`config.mk`:
```
export PLATFORM = ihp-sg13g2
export DESIGN_NAME = alu_req_arbiter
export DESIGN_NICKNAME = d
export VERILOG_FILES = /design/src/rtl/alu_req_arbiter_pkg.sv /design/src/rtl/alu_req_arbiter_rr_arbiter2.sv /design/src/rtl/alu_req_arbiter.sv
export SDC_FILE = /design/constraint.sdc
export NUM_CORES = 1
export LEC_CHECK = 0
export ABC_CLOCK_PERIOD_IN_PS = 1950
export BUFFER_PORTS_ARGS = -buffer_cell sg13g2_buf_1
export CAP_MARGIN = 20
export CORE_ASPECT_RATIO = 1.25
export CORE_MARGIN = 17
export CORE_UTILIZATION = 52
export CTS_BUF_LIST = sg13g2_buf_4
export DETAILED_ROUTE_END_ITERATION = 7
export GPL_TIMING_DRIVEN = 0
export PLACE_DENSITY = 0.89
export SLEW_MARGIN = 20
export SYNTH_ARGS = -nofsm -noshare
export SYNTH_HDL_FRONTEND = slang
export SYNTH_SLANG_ARGS = --single-unit
```
`constraint.sdc`:
```
create_clock -name clk -period 1.95 [get_ports clk]
set_input_delay 0.2925 -clock clk [delete_from_list [all_inputs] [get_ports clk]]
set_output_delay 0.2925 -clock clk [all_outputs]
set_load 0.05 [all_outputs]
```
`src/rtl/alu_req_arbiter_pkg.sv`:
```
// Shared constants for the two-port ALU request arbiter: legal opcodes and FSM encodings.
package alu_req_arbiter_pkg;

  localparam logic [6:0] OP_ADD  = 7'd0;
  localparam logic [6:0] OP_SUB  = 7'd1;
  localparam logic [6:0] OP_XOR  = 7'd2;
  localparam logic [6:0] OP_OR   = 7'd3;
  localparam logic [6:0] OP_AND  = 7'd4;
  localparam int         NUM_OPS = 5;

  localparam logic [1:0] ST_IDLE = 2'd0;
  localparam logic [1:0] ST_EXEC = 2'd1;
  localparam logic [1:0] ST_RESP = 2'd2;

endpackage

```
`src/rtl/alu_req_arbiter_rr_arbiter2.sv`:
```
// Two-way round-robin grant; the requester that did not win last time wins a tie.
module rr_arbiter2 (
  input  logic clk,
  input  logic rst_n,
  input  logic enable,
  input  logic update,
  input  logic req0,
  input  logic req1,
  output logic gnt0,
  output logic gnt1
);

  logic last_grant;
  logic pick1;

  always_comb begin
    pick1 = req1 & (~req0 | ~last_grant);
    gnt1  = enable & pick1;
    gnt0  = enable & req0 & ~pick1;
  end

  // Reset to 1 so requester 0 wins the very first tie.
  always_ff @(posedge clk or negedge rst_n) begin
    if (!rst_n)
      last_grant <= 1'b1;
    else if (update)
      last_grant <= gnt1;
  end

endmodule

```
`src/rtl/alu_req_arbiter.sv`:
```
// Shares one combinational ALU between two requesters and returns tagged results on a valid/ready channel.
module alu_req_arbiter #(
  parameter int WIDTH   = 32,
  parameter int OP_W    = 7,
  parameter int NUM_OPS = alu_req_arbiter_pkg::NUM_OPS
) (
  input  logic             clk,
  input  logic             rst_n,
  input  logic             req0_valid,
  output logic             req0_ready,
  input  logic [OP_W-1:0]  req0_op,
  input  logic [WIDTH-1:0] req0_a,
  input  logic [WIDTH-1:0] req0_b,
  input  logic             req1_valid,
  output logic             req1_ready,
  input  logic [OP_W-1:0]  req1_op,
  input  logic [WIDTH-1:0] req1_a,
  input  logic [WIDTH-1:0] req1_b,
  output logic [OP_W-1:0]  alu_control,
  output logic [WIDTH-1:0] alu_in1,
  output logic [WIDTH-1:0] alu_in2,
  input  logic [WIDTH-1:0] alu_out,
  output logic             resp_valid,
  input  logic             resp_ready,
  output logic             resp_id,
  output logic [WIDTH-1:0] resp_data,
  output logic             resp_err,
  output logic             busy
);

  import alu_req_arbiter_pkg::*;

  localparam logic [OP_W-1:0] OP_LIMIT = OP_W'(NUM_OPS);

  logic [1:0]       state;
  logic             err_q;
  logic             gnt0;
  logic             gnt1;
  logic             handshake;
  logic [OP_W-1:0]  sel_op;
  logic [WIDTH-1:0] sel_a;
  logic [WIDTH-1:0] sel_b;

  rr_arbiter2 u_rr (
    .clk    (clk),
    .rst_n  (rst_n),
    .enable (state == ST_IDLE),
    .update (handshake),
    .req0   (req0_valid),
    .req1   (req1_valid),
    .gnt0   (gnt0),
    .gnt1   (gnt1)
  );

  // A grant is only issued to a valid requester, so a grant is itself the handshake.
  always_comb begin
    req0_ready = gnt0;
    req1_ready = gnt1;
    handshake  = gnt0 | gnt1;
    sel_op     = gnt1 ? req1_op : req0_op;
    sel_a      = gnt1 ? req1_a  : req0_a;
    sel_b      = gnt1 ? req1_b  : req0_b;
    resp_valid = (state == ST_RESP);
    busy       = (state != ST_IDLE);
  end

  // Unsupported opcodes still reach the ALU, but their result is replaced by zero.
  always_ff @(posedge clk or negedge rst_n) begin
    if (!rst_n) begin
      state       <= ST_IDLE;
      alu_control <= '0;
      alu_in1     <= '0;
      alu_in2     <= '0;
      err_q       <= 1'b0;
      resp_id     <= 1'b0;
      resp_data   <= '0;
      resp_err    <= 1'b0;
    end else begin
      case (state)
        ST_IDLE: begin
          if (handshake) begin
            alu_control <= sel_op;
            alu_in1     <= sel_a;
            alu_in2     <= sel_b;
            resp_id     <= gnt1;
            err_q       <= (sel_op >= OP_LIMIT);
            state       <= ST_EXEC;
          end
        end
        ST_EXEC: begin
          resp_data <= err_q ? '0 : alu_out;
          resp_err  <= err_q;
          state     <= ST_RESP;
        end
        ST_RESP: begin
          if (resp_ready)
            state <= ST_IDLE;
        end
        default: state <= ST_IDLE;
      endcase
    end
  end

endmodule

```
## Word-level counts from Yosys, hierarchy flattened

Index checks and enable logic that the tools add are counted.

| word-level totals | value |
|---|---|
| input port bits | 179 |
| bits in latches | 0 |
| output and inout bits | 109 |
| register bits | 109 |
| word-level logic and storage cells | 34 |
| memory bits (read-only) | 0 |
| bits in writable memories | 0 |
| memories | 0 |

| operators by class | value |
|---|---|
| shifts and indexed selects | 0 |
| multiplexer cells | 7 |
| equality and inequality tests | 4 |
| $lt $le $gt $ge | 1 |
| bitwise logic cells | 9 |
| reduce and logical (&&, ||, !) cells | 4 |
| add/sub/neg operators | 0 |
| multiply operators | 0 |
| divide/modulo/power cells | 0 |

Operators with widths:

| kind | count |
|---|---|
| $mux W32 | 3 |
| $ge A7 B3 Y1 const B | 1 |
| $mux W7 | 1 |
| $pmux W2 S3 | 1 |
| $and A1 B1 Y1 | 4 |
| $mux W2 | 2 |
| $reduce_and A2 Y1 | 2 |
| $not A1 Y1 | 3 |
| $eq A2 B1 Y1 const B | 1 |
| $eq A2 B2 Y1 const B | 1 |
| $logic_not A2 Y1 | 1 |
| $ne A2 B1 Y1 const B | 1 |
| $ne A2 B2 Y1 const B | 1 |
| $or A1 B1 Y1 | 2 |
| $reduce_bool A2 Y1 | 1 |

## Logic depth before layout (Yosys ltp)

Gate-level depths: netlist of run 1.

| depth | value |
|---|---|
| depth in word-level cells | 8 |
| depth in mapped cells | 8 |
| depth with buffers taken out | 5 |

## By module

From an unflattened synthesis of run 1, not the netlist that was laid out.

| second synthesis, totals | value |
|---|---|
| cell total of the unflattened synthesis | 403 |
| area total of the unflattened synthesis | 9572.8 µm² |

By module, submodules not included:

| module | cells an instance | sequential area each (µm²) | times used | area each (µm²) |
|---|---|---|---|---|
| alu_req_arbiter | 395 | 5290.8 | 1 | 9454.8 |
| rr_arbiter2 | 8 | 49.0 | 1 | 117.9 |

## Worst setup path after synthesis of run 1

Ideal clock, no wire load.

| timing path | value |
|---|---|
| path kind | in2out |
| start | input port req0_valid |
| end | output port req1_ready |
| buffers on the path | 3 |
| stages on the path | 6 |
| slack | 0.917 ns |
| data required time | 1.657 ns |
| arrival time | 0.740 ns |
| cells stage by stage | nand2b_1 > nand3_1 > buf_4 > inv_8 > buf_16 > buf_16 |

| between the ends | value |
|---|---|
| cells in the longest elaborated chain, start to end | 4 |

RTL lines:

| item | line | source |
|---|---|---|
| from (decl) | alu_req_arbiter.sv:9 | `input logic req0_valid,` |
| $not A1 Y1 | alu_req_arbiter_rr_arbiter2.sv:17 | `pick1 = req1 & (~req0 \| ~last_grant);` |
| $or A1 B1 Y1 | alu_req_arbiter_rr_arbiter2.sv:17 |  |
| $and A1 B1 Y1 | alu_req_arbiter_rr_arbiter2.sv:17 |  |
| $and A1 B1 Y1 | alu_req_arbiter_rr_arbiter2.sv:18 | `gnt1 = enable & pick1;` |
| to (decl) | alu_req_arbiter.sv:15 | `output logic req1_ready,` |

No other way between the ends.

## Worst setup path after layout of run 1

| timing path | value |
|---|---|
| start | register state[0] |
| end | output port req1_ready |

| between the ends | value |
|---|---|
| cells in the longest elaborated chain, start to end | 2 |

RTL lines:

| item | line | source |
|---|---|---|
| from (decl) | alu_req_arbiter.sv:35 | `logic [1:0] state;` |
| from (signal assigned) | alu_req_arbiter.sv:70 | `state <= ST_IDLE;` |
| from (signal assigned) | alu_req_arbiter.sv:87 | `state <= ST_EXEC;` |
| from (signal assigned) | alu_req_arbiter.sv:93 | `state <= ST_RESP;` |
| $logic_not A2 Y1 | alu_req_arbiter.sv:47 | `.enable (state == ST_IDLE),` |
| $and A1 B1 Y1 | alu_req_arbiter_rr_arbiter2.sv:18 |  |

No other way between the ends.

==> reports/results.tsv, run 1 <==
metric	value	unit
static leakage	409	nW
CTS tree	built	
Metal3 WL	11500	um
Die Area	0.0284	mm2
final hold viol count	0	
well-tap cell count	0	
status	finished, violations left	
ANT nets after route	0	
clock net sink count	109	
Setup crit start kind	flip-flop	
Layout Nets	1069	
Worst Setup SP	state[0]$_DFFE_PN0P_	
Metal4 Routed Length	650	um
critical path class	flip-flop to output pin	
sequential share of the synthesized area	0.568	
final WL	25600	um
IO Port Bufs	287	
placed wire-length estimate	21800	um
final non-filler cell total	891	
Vias/cell	5.62	
total CTS buffers	17	
Site Rows	39	
Synth Instances	529	
Final setup viols	0	
n_diodes	0	
pin count of the biggest net entering global routing	17	
Total GRT Usage	0.123	
VDD IR max	0.0126	V
Core Util, Final	0.688	
worst reg2reg path depth	11	
CTS Buffer Depth	2	
internal reg-to-reg setup slack	0.48	ns
Fillers	889	
Synthesized Nets	708	
MaxCap Viol Count	0	
max-slew violations	0	
Arrival @ worst endpoint	1.49	ns
failing checks	fanout limit	
first-iteration detailed-routing DRC count	269	
Initial Util	0.532	
pwr dens	754	mW/mm2
grt ovf	0	
Ys Warns	1	
CP endpoint kind	output pin	
initial antenna violation count	0	
DRC	0	
Mapped Area	0.00941	mm2
min Tclk post-route	1.79	ns
Tcrit/Tclk final	0.917	
CP Max Fanout	8	
reg2reg end	alu_in2[14]$_DFFE_PN0P_	
worst min path class	input port to flip-flop	
Rel. slew slack	0.898	
die height	184	um
#FFs+latches synth	109	
Synth cell types	23	
drt wl/cell	28.7	um
DP Cell Count	871	
pins over their fanout limit	1	
core area	0.0177	mm2
Layout Skew	0.0118	ns
share of cells above drive strength 1	0.0707	
Reg clk slew, reported paths	0.06	ns
Slew @ Worst Pin	0.256	ns
Overall Power	9.18	mW
vias in the first global route	5166	
Max Freq	0.560	GHz
RR Startpoint	state[0]$_DFFE_PN0P_	
WP data required	1.66	ns
Post-CTS Hold Buffers	0	
worst-skew pair later-pin latency	0.31	ns
via count	5010	
Worst Setup EP	req1_ready	
CTS root buffer	buf_4	
RSZ-0062 raised after global routing	false	
first-pass GRT wire length	38700	um
drt pass-1 iters	4	
Top Ports	288	
Die Span X	154	um
RD Place Congestion	0.601	
area delta synth->final	29.4	%
WL Metal2	13400	um
synthesized area per cell	17.8	um2
Max H-tree Level	4	
==> registers in the layout (all words and copies together), names as in the netlist <==
name and cells:
alu_in1 32, err_q 1, resp_id 1, u_rr.last_grant 1, resp_data 32, alu_in2 32, resp_err 1, alu_control 7
state 2
==> layer usage <==
layer   GRT usage  share of wire  vias to the layer above
Metal5          0              0                        -
Metal4    0.00144          0.025                        0
Metal3      0.190           0.45                      109
Metal2      0.314           0.52                     2321
Metal1          -              -                     2580
==> cell families (layout without fill, tap and decap cells) <==
logic type | Yosys count | after routing | synth area share
buf+inv | 53 | 415 | 0.0710
mux | 35 | 35 | 0.0675
flops | 109 | 109 | 0.568
simple gates | 275 | 275 | 0.237
compound gates | 57 | 57 | 0.0571
==> cell usage after synthesis, drive strengths merged <==
library cell | n | share of area
a21o | 1 | 0.0014
a21oi | 2 | 0.0019
a22oi | 9 | 0.010
and2 | 3 | 0.0029
and3 | 1 | 0.0014
buf | 39 | 0.062
dfrbpq | 109 | 0.57
inv | 14 | 0.0095
mux2 | 35 | 0.068
nand2 | 168 | 0.13
nand2b | 3 | 0.0029
nand3 | 94 | 0.091
nor2 | 4 | 0.0035
nor2b | 1 | 0.00096
o21ai | 45 | 0.043
or2 | 1 | 0.00096
==> worst max-delay path, stage by stage (launching register included) <==
cell      delay [ns]
dfrbpq_1        0.20
nor2_2          0.13
nand3_1         0.11
buf_4           0.10
buf_4           0.12
inv_8           0.04
buf_16          0.07
buf_2           0.16
buf_16          0.11
buf_2           0.14
==> timing repair <==
item                       CTS  global route
setup endpoints to repair    2             2
setup buffers                0             0
gates resized for setup      3             5
==> how the worst min path moves through the flow <==
stage / from / to / slack, ns / cells past startpoint
after floorplan: u_rr.last_grant$_DFFE_PN1P_ / u_rr.last_grant$_DFFE_PN1P_ / 0.27 / 2
after global routing: alu_out[27] / resp_data[27]$_DFFE_PN0P_ / 0.11 / 3
final: alu_out[24] / resp_data[24]$_DFFE_PN0P_ / 0.15 / 3
after CTS: alu_out[29] / resp_data[29]$_DFFE_PN0P_ / 0.14 / 3
after global placement: resp_data[30]$_DFFE_PN0P_ / resp_data[30]$_DFFE_PN0P_ / 0.27 / 2
after detailed placement: resp_data[27]$_DFFE_PN0P_ / resp_data[27]$_DFFE_PN0P_ / 0.27 / 2
==> placed cells by master, fill, tap and decap left out <==
master    count
nand2b_1      3
buf_8         5
and3_1        1
a22oi_1       9
buf_4        24
inv_8         1
buf_1       347
nand2_2      10
and2_1        3
nor2_1        3
dfrbpq_1    109
o21ai_1      45
nand3_1      94
mux2_1       35
buf_16        4
nor2b_1       1
a21o_1        1
or2_1         1
nor2_2        1
nand2_1     158
a21oi_1       2
buf_2        18
inv_1        16
==> power breakdown <==
| part | switching (mW) | internal, mW |
|---|---|---|
| clock network | 0.468 | 0.324 |
| logic | 2.67 | 1.24 |
| registers | 0.263 | 4.21 |
| total | 3.40 | 5.77 |
==> metrics by stage <==
stage               area [um2]  setup slack (ns)  setup TNS (ns)  hold WS (ns)
floorplan                 9410             0.917               0         0.273
global placement         11500             -1.11         -117.57         0.270
finish                   12200             0.163               0         0.150
detailed placement       11900          -0.00466        -0.00466         0.274
CTS                      12200            0.0181               0         0.136
global route             12200            0.0139               0         0.112
==> final cells by class <==
cell class              count  area, um2  area share
multi-input cells         367       3400       0.279
clock buffers              17        247      0.0203
clock inverters             3       16.3     0.00134
plain buffers              39        579      0.0475
flip-flops and latches    109       5340       0.439
repair buffers            342       2500       0.206
inverters                  14       88.9     0.00730
Note: power is estimated with default switching activity, not from simulation.
==> run 2, diff against run 1 <==
--- a/config.mk
+++ b/config.mk
@@ -5,7 +5,7 @@
 export SDC_FILE = /design/constraint.sdc
 export NUM_CORES = 1
 export LEC_CHECK = 0
-export ABC_CLOCK_PERIOD_IN_PS = 1950
+export ABC_CLOCK_PERIOD_IN_PS = 2280
 export BUFFER_PORTS_ARGS = -buffer_cell sg13g2_buf_1
 export CAP_MARGIN = 20
 export CORE_ASPECT_RATIO = 1.25
@@ -18,4 +18,5 @@
 export SLEW_MARGIN = 20
 export SYNTH_ARGS = -nofsm -noshare
 export SYNTH_HDL_FRONTEND = slang
+export SYNTH_HIERARCHICAL = 1
 export SYNTH_SLANG_ARGS = --single-unit
==> constraint.sdc (replaced) <==
create_clock -name clk -period 2.28 [get_ports clk]
set_input_delay 0.342 -clock clk [delete_from_list [all_inputs] [get_ports clk]]
set_output_delay 0.342 -clock clk [all_outputs]
set_load 0.05 [all_outputs]
==> run 2 against run 1 <==
Against the previous run: the run still ends with fanout limit unresolved; sequential cell count is the same; non-clock buffer count shrank 21; synthesized cell count fell by 24%; routed wire length is 6.2% lower; die area is 1.4% higher; clock skew is 0.0053 ns lower; clock-buffer cell count did not move; power fell by 8.4%; combinational power fell by 3%.
==> reports/results.tsv, run 2 <==
metric	value	unit	change
Sw Ratio	0.348		was 0.371
Slew @ Worst Pin	0.306	ns	was 0.256 ns
Overall Power	8.41	mW	was 9.18 mW
Max H-tree Level	4		unchanged
Mapped Area	0.00957	mm2	was 0.00941 mm2
MaxCap Viol Count	0		unchanged
first-iteration detailed-routing DRC count	142		was 269
Post-CTS Hold Buffers	0		unchanged
most frequent cells in the layout	buf_1, mux2_1, dfrbpq_1		was buf_1, nand2_1, dfrbpq_1
Worst Setup SP	state[0]$_DFFE_PN0P_		unchanged
pin count of the biggest net entering global routing	17		unchanged
worst slack, placed	0.0287	ns	was -0.00466 ns
synthesized area per cell	23.8	um2	was 17.8 um2
Die Area	0.0288	mm2	was 0.0284 mm2
Core Util, Final	0.687		was 0.688
WL Metal2	12600	um	was 13400 um
CP cell instances	nor2_2 -> buf_1 -> nand2_2 -> a21oi_2 -> buf_8 -> or2_1 -> and2_2 -> buf_16 -> buf_2 -> buf_16 -> buf_1 -> mux2_1		was nor2_2 -> nand3_1 -> buf_4 -> buf_4 -> inv_8 -> buf_16 -> buf_2 -> buf_16 -> buf_2
critical path class	flip-flop to flip-flop		was flip-flop to output pin
drt wl/cell	31.8	um	was 28.7 um
multi-input logic area	0.00366	mm2	was 0.00340 mm2
hold_sp	alu_out[8]		was alu_out[24]
Slowest Stage Delay on Critical Path	0.25	ns	was 0.20 ns
failing checks	fanout limit		unchanged
Metal3 WL	11000	um	was 11500 um
max-slew violations	0		unchanged
Metal4 Routed Length	357	um	was 650 um
IO Port Bufs	287		unchanged
crit-path leading delay family	buffers and inverters		unchanged
ANT nets after route	0		unchanged
area delta synth->final	27.9	%	was 29.4%
sequential share of the synthesized area	0.558		was 0.568
Setup TNS	0	ns	unchanged
pwr dens	687	mW/mm2	was 754 mW/mm2
via count	4207		was 5010
RR Startpoint	state[0]$_DFFE_PN0P_		unchanged
vias in the first global route	4589		was 5166
Reg clk slew, reported paths	0.05	ns	was 0.06 ns
status	finished, violations left		unchanged
Final setup viols	0		unchanged
CTS Buffer Depth	2		unchanged
initial antenna violation count	0		unchanged
drt pass-1 iters	4		unchanged
Die Span X	155	um	was 154 um
top cell type's share of synthesized area	0.558		was 0.568
well-tap cell count	0		unchanged
Combinational Power Share	0.454		was 0.426
placed wire-length estimate	20700	um	was 21800 um
Total GRT Usage	0.110		was 0.123
n_diodes	0		unchanged
#FFs+latches synth	109		unchanged
WP data required	2.46	ns	was 1.66 ns
Site Rows	39		unchanged
clock net sink count	109		unchanged
DRC	0		unchanged
commonest non-fill, non-tap cell in the layout	buf_1		unchanged
switching power	2.93	mW	was 3.40 mW
Synth cell types	22		was 23
Synthesized Nets	582		was 708
CTS tree	built		unchanged
worst min path class	input port to flip-flop		unchanged
Ys Warns	4		was 1
share of cells above drive strength 1	0.0583		was 0.0707
CP Max Fanout	8		unchanged
worst-skew pair later-pin latency	0.29	ns	was 0.31 ns
Vias/cell	5.57		was 5.62
worst hold slack	0.218	ns	was 0.150 ns
Area contributors post-synth	dfrbpq_1, mux2_1, buf_16		was dfrbpq_1, nand2_1, nand3_1
final WL	24000	um	was 25600 um
RD Place Congestion	0.635		was 0.601
Layout Skew	0.00645	ns	was 0.0118 ns
top sig layer	Metal4		unchanged
Slowest cell on crit path	buf_2		was dfrbpq_1
Rel. slew slack	0.878		was 0.898
static leakage	433	nW	was 409 nW
crit path buf inv count	6		was 7
VDD IR max	0.00667	V	was 0.0126 V
CP endpoint kind	flip-flop		was output pin
Top Ports	288		unchanged
core area	0.0178	mm2	was 0.0177 mm2
Internal	5.48	mW	was 5.77 mW
Setup WS post-layout	0.224	ns	was 0.163 ns
final hold viol count	0		unchanged
pins over their fanout limit	1		unchanged
Setup crit start kind	flip-flop		unchanged
Fillers	832		was 889
Initial Util	0.537		was 0.532
Main synth FF type	dfrbpq_1		unchanged
grt ovf	0		unchanged
Tcrit/Tclk final	0.902		
Max Freq	0.486	GHz	
register area	0.00534	mm2	unchanged
Layout Nets	933		was 1069
Arrival @ worst endpoint	2.24	ns	was 1.49 ns
die height	186	um	was 184 um
min Tclk post-route	2.06	ns	
top-count cell post-synth	mux2_1		was nand2_1
first-pass GRT wire length	34900	um	was 38700 um
largest registers	alu_in1 x32, alu_in2 x32, resp_data x32		unchanged
CTS root buffer	buf_4		unchanged
total CTS buffers	17		unchanged
Synth Instances	403		was 529
power share of the clock group	0.080		was 0.086
Post-synth top cells	mux2_1, dfrbpq_1, nand2_1, nand2b_1, o21ai_1		was nand2_1, dfrbpq_1, nand3_1
Reg power frac	0.466		was 0.487
area leader, netlist	dfrbpq_1		unchanged
Setup Buffers After CTS	0		unchanged
RSZ-0062 raised after global routing	false		unchanged
## run 2: cell types whose count changed after synthesis, sizes merged, moves of 3 or more
cell    previous run  this run
a21oi              2         5
a22oi              9         0
buf               39        28
inv               14         3
mux2              35       143
nand2            168        35
nand2b             3        34
nand3             94         0
o21ai             45        34
## run 2: power by group through the flow
stage	Combinational (mW)	Clock, mW	Sequential, mW
2_1_floorplan	1.66	0	5.16
3_3_place_gp	3.66	0	3.96
3_5_place_dp	3.86	0	3.95
4_1_cts	3.84	0.684	3.93
5_1_grt	4.01	0.750	3.98
6_report	3.81	0.673	3.92
## run 2: cells by family after synthesis
group,Yosys count,share of synthesized area
buffers and inverters,31,0.0603
DFF,109,0.558
and+or+nand+nor,79,0.0699
AOI/OAI and AO/OA,41,0.0409
muxes,143,0.271
## run 2: worst register-to-register path, stage delays in order (launching register included)
cell	delay, ns
dfrbpq_1	0.21
nor2_2	0.07
buf_1	0.16
nand2_2	0.07
a21oi_2	0.13
buf_8	0.11
or2_1	0.11
and2_2	0.14
buf_16	0.08
buf_2	0.25
buf_16	0.15
buf_1	0.23
mux2_1	0.22
## run 2: layout make-up
cell class	instances	share of cell area
Timing Repair Buffer	332	0.197
Sequential cell	109	0.436
Multi-Input combinational cell	263	0.299
Inverter	3	0.00133
Buffer	28	0.0458
Clock buffer	17	0.0201
Clock inverter	3	0.00133
## run 2: repair_timing
item                       4_1_cts  5_1_grt
hold endpoints to repair         0        0
setup endpoints to repair        1        0
gates resized for setup          1        0
## run 2: path summary, 6_finish.rpt
kind | cells after the start | slack, ns | endpoint
setup / recovery | 12 | 0.22 | alu_in2[3]$_DFFE_PN0P_
hold / removal | 3 | 0.22 | resp_data[8]$_DFFE_PN0P_
min in group asynchronous | 2 | 0.41 | alu_in2[9]$_DFFE_PN0P_
hold reg to reg | 2 | 0.29 | resp_data[20]$_DFFE_PN0P_
max in group asynchronous | 5 | 1.07 | alu_in2[25]$_DFFE_PN0P_
setup reg to reg | 12 | 0.22 | alu_in2[3]$_DFFE_PN0P_
## run 2: per-stage QoR
stage / area [um2] / std cells
after detailed placement: 12000 / 735
final: 12200 / 755
after CTS: 12200 / 755
after global routing: 12200 / 755
after floorplan: 9570 / 403
after global placement: 11700 / 690
## run 2: layer usage
metal,global-route usage,vias to the layer above
Metal5,0,-
Metal4,0.00221,0
Metal2,0.268,1943
Metal1,-,2200
Metal3,0.178,64
==> run 3, diff against run 2 <==
--- a/config.mk
+++ b/config.mk
@@ -5,6 +5,7 @@
 export SDC_FILE = /design/constraint.sdc
 export NUM_CORES = 1
 export LEC_CHECK = 0
+export ABC_AREA = 1
 export ABC_CLOCK_PERIOD_IN_PS = 2280
 export BUFFER_PORTS_ARGS = -buffer_cell sg13g2_buf_1
 export CAP_MARGIN = 20
@@ -20,3 +21,4 @@
 export SYNTH_HDL_FRONTEND = slang
 export SYNTH_HIERARCHICAL = 1
 export SYNTH_SLANG_ARGS = --single-unit
+export TNS_END_PERCENT = 10
==> run 3 against run 2 <==
Against the previous run: routed wire length up 3.6%; combinational power down 3%; power down 1.1%; critical endpoint is now alu_in1[10]$_DFFE_PN0P_; global-route usage up 0.39 points; largest power group unchanged; setup slack worse by 0.038 ns; final cell count up 22%; the run still ends with fanout limit unresolved.
==> reports/results.tsv, run 3 <==
metric	value	unit	change
status	finished, violations left		unchanged
failing checks	fanout limit		unchanged
Max Freq	0.478	GHz	was 0.486 GHz
clock net sink count	109		unchanged
drt wl/cell	27.0	um	was 31.8 um
well-tap cell count	0		unchanged
Slew @ Worst Pin	0.480	ns	was 0.306 ns
WP data required	2.43	ns	was 2.46 ns
Main synth FF type	dfrbpq_1		unchanged
drt pass-1 iters	4		unchanged
Rel. slew slack	0.809		was 0.878
commonest non-fill, non-tap cell in the layout	buf_1		unchanged
hold_sp	alu_out[29]		was alu_out[8]
Resized Gates After CTS	0		was 1
reg2reg end	alu_in1[10]$_DFFE_PN0P_		was alu_in2[3]$_DFFE_PN0P_
Tcrit/Tclk final	0.918		was 0.902
cell area after layout	0.0124	mm2	was 0.0122 mm2
pin count of the biggest net entering global routing	17		unchanged
area leader, netlist	dfrbpq_1		unchanged
Area contributors post-synth	dfrbpq_1, o21ai_1, nand2_1		was dfrbpq_1, mux2_1, buf_16
Metal4 Routed Length	789	um	was 357 um
Initial Util	0.539		was 0.537
first-pass GRT wire length	36400	um	was 34900 um
Die Span X	156	um	was 155 um
worst reg2reg path depth	14		was 12
Slowest cell on crit path	buf_1		was buf_2
Layout Nets	1099		was 933
Ys Warns	4		unchanged
share of cells above drive strength 1	0.0662		was 0.0583
n_diodes	0		unchanged
Synth cell types	20		was 22
most frequent cells in the layout	buf_1, o21ai_1, nand2_1		was buf_1, mux2_1, dfrbpq_1
Synth Instances	559		was 403
CTS tree	built		unchanged
CTS Buffer Depth	2		unchanged
Die Area	0.0289	mm2	was 0.0288 mm2
pwr dens	673	mW/mm2	was 687 mW/mm2
Site Rows	39		unchanged
vias in the first global route	4962		was 4589
CP Max Fanout	8		unchanged
Post-synth top cells	o21ai_1, nand2_1, dfrbpq_1		was mux2_1, dfrbpq_1, nand2_1, nand2b_1, o21ai_1
worst hold slack	0.218	ns	about the same
top cell type's share of synthesized area	0.556		was 0.558
top-count cell post-synth	o21ai_1		was mux2_1
RD Place Congestion	0.640		was 0.635
IO Port Bufs	287		unchanged
Overall Power	8.31	mW	was 8.41 mW
core area	0.0178	mm2	unchanged
Post-CTS Hold Buffers	0		unchanged
MaxCap Viol Count	0		unchanged
DRC	0		unchanged
worst-skew pair later-pin latency	0.29	ns	about the same
max-slew violations	0		unchanged
Metal3 WL	11600	um	was 11000 um
CTS root buffer	buf_4		unchanged
DP Cell Count	901		was 735
Arrival @ worst endpoint	2.24	ns	about the same
synthesized area per cell	17.2	um2	was 23.8 um2
CP endpoint kind	flip-flop		unchanged
placed wire-length estimate	21500	um	was 20700 um
final WL	24800	um	was 24000 um
die height	186	um	about the same
RSZ-0062 raised after global routing	false		unchanged
Slowest Stage Delay on Critical Path	0.31	ns	was 0.25 ns
Setup crit start kind	flip-flop		unchanged
final hold viol count	0		unchanged
RR Startpoint	state[0]$_DFFE_PN0P_		unchanged
#FFs+latches synth	109		unchanged
worst min path class	input port to flip-flop		unchanged
total CTS buffers	17		unchanged
Max H-tree Level	4		unchanged
WL Metal2	12400	um	was 12600 um
Total GRT Usage	0.114		was 0.110
static leakage	420	nW	was 433 nW
CP cell instances	nor2_2 -> nand3_1 -> inv_1 -> buf_16 -> inv_16 -> buf_1 -> nand2b_2 -> nand2_2 -> buf_8 -> buf_16 -> buf_1 -> buf_16 -> buf_1 -> o21ai_1		was nor2_2 -> buf_1 -> nand2_2 -> a21oi_2 -> buf_8 -> or2_1 -> and2_2 -> buf_16 -> buf_2 -> buf_16 -> buf_1 -> mux2_1
area delta synth->final	28.6	%	was 27.9%
ANT nets after route	0		unchanged
first-iteration detailed-routing DRC count	283		was 142
Vias/cell	5.40		was 5.57
min Tclk post-route	2.09	ns	was 2.06 ns
critical path class	flip-flop to flip-flop		unchanged
Placement Cell Area	0.0121	mm2	was 0.0120 mm2
pins over their fanout limit	1		unchanged
Mapped Area	0.00961	mm2	was 0.00957 mm2
VDD IR max	0.0101	V	was 0.00667 V
Reg clk slew, reported paths	0.05	ns	about the same
Setup Buffers After CTS	0		unchanged
largest registers	alu_in1 x32, alu_in2 x32, resp_data x32		unchanged
hold-critical path depth	3		unchanged
Top Ports	288		unchanged
final non-filler cell total	921		was 755
grt ovf	0		unchanged
Final setup viols	0		unchanged
internal reg-to-reg setup slack	0.19	ns	was 0.22 ns
initial antenna violation count	0		unchanged
hold path endpoint	resp_data[29]$_DFFE_PN0P_		was resp_data[8]$_DFFE_PN0P_
Synthesized Nets	738		was 582
sequential share of the synthesized area	0.556		was 0.558
via count	4974		was 4207
Layout Skew	0.00792	ns	was 0.00645 ns
## run 3: cell types whose count changed in the layout (fill, tap and decap cells not counted), moves of 11 or more
| cell | change |
|---|---|
| mux2_1 | -137 |
| nand2_1 | +81 |
| buf_8 | +11 |
| o21ai_1 | +132 |
| nand2b_1 | +33 |
| inv_1 | +37 |
## run 3: how the worst max path moves through the flow
stage	startpoint	endpoint	slack (ns)	cells after the start
finish	state[0]$_DFFE_PN0P_	alu_in1[10]$_DFFE_PN0P_	0.19	14
detailed placement	req0_valid	alu_in2[16]$_DFFE_PN0P_	-0.03	16
floorplan	req0_valid	alu_in2[15]$_DFFE_PN0P_	0.83	9
global placement	rst_n	resp_data[7]$_DFFE_PN0P_	-0.79	1
global route	state[0]$_DFFE_PN0P_	alu_control[6]$_DFFE_PN0P_	0.02	15
CTS	state[0]$_DFFE_PN0P_	alu_control[6]$_DFFE_PN0P_	0.17	15
## run 3: cell families after synthesis
logic type,share of synthesized area
simple gates,0.161
compound gates,0.161
flops,0.556
buf+inv,0.111
mux,0.0113
## run 3: layer usage
layer	vias up	GRT usage	share of wire
Metal5	-	0	0
Metal2	2219	0.280	0.50
Metal1	2624	-	-
Metal4	0	0	0.032
Metal3	131	0.185	0.47
## run 3: metrics by stage
step                      setup slack (ns)   util  TNS, ns
final                                0.186  0.693        0
after detailed placement           -0.0301  0.678   -0.190
after CTS                            0.166  0.693        0
after global placement              -0.790  0.656   -83.17
after floorplan                      0.826      -        0
after global routing                0.0187  0.693        0
## run 3: report_power, final
group | total (mW) | internal [mW] | switching (mW)
Clock | 0.661 | 0.277 | 0.384
Sequential | 3.96 | 3.71 | 0.251
Combinational | 3.69 | 1.15 | 2.54
## run 3: critical path: cells and delay by family (launching register included)
kind | cells | cell delay [ns]
buffers and inverters | 9 | 1.24
and+or+nand+nor | 4 | 0.37
DFF | 1 | 0.20
AOI/OAI and AO/OA | 1 | 0.15
## run 3: layout make-up
class,instances,area (um2)
repair buffers,342,2480
clock buffers,17,247
fillers,866,5480
flip-flops and latches,109,5340
plain buffers,38,798
multi-input cells,369,3200
inverters,43,267
clock inverters,3,16.3
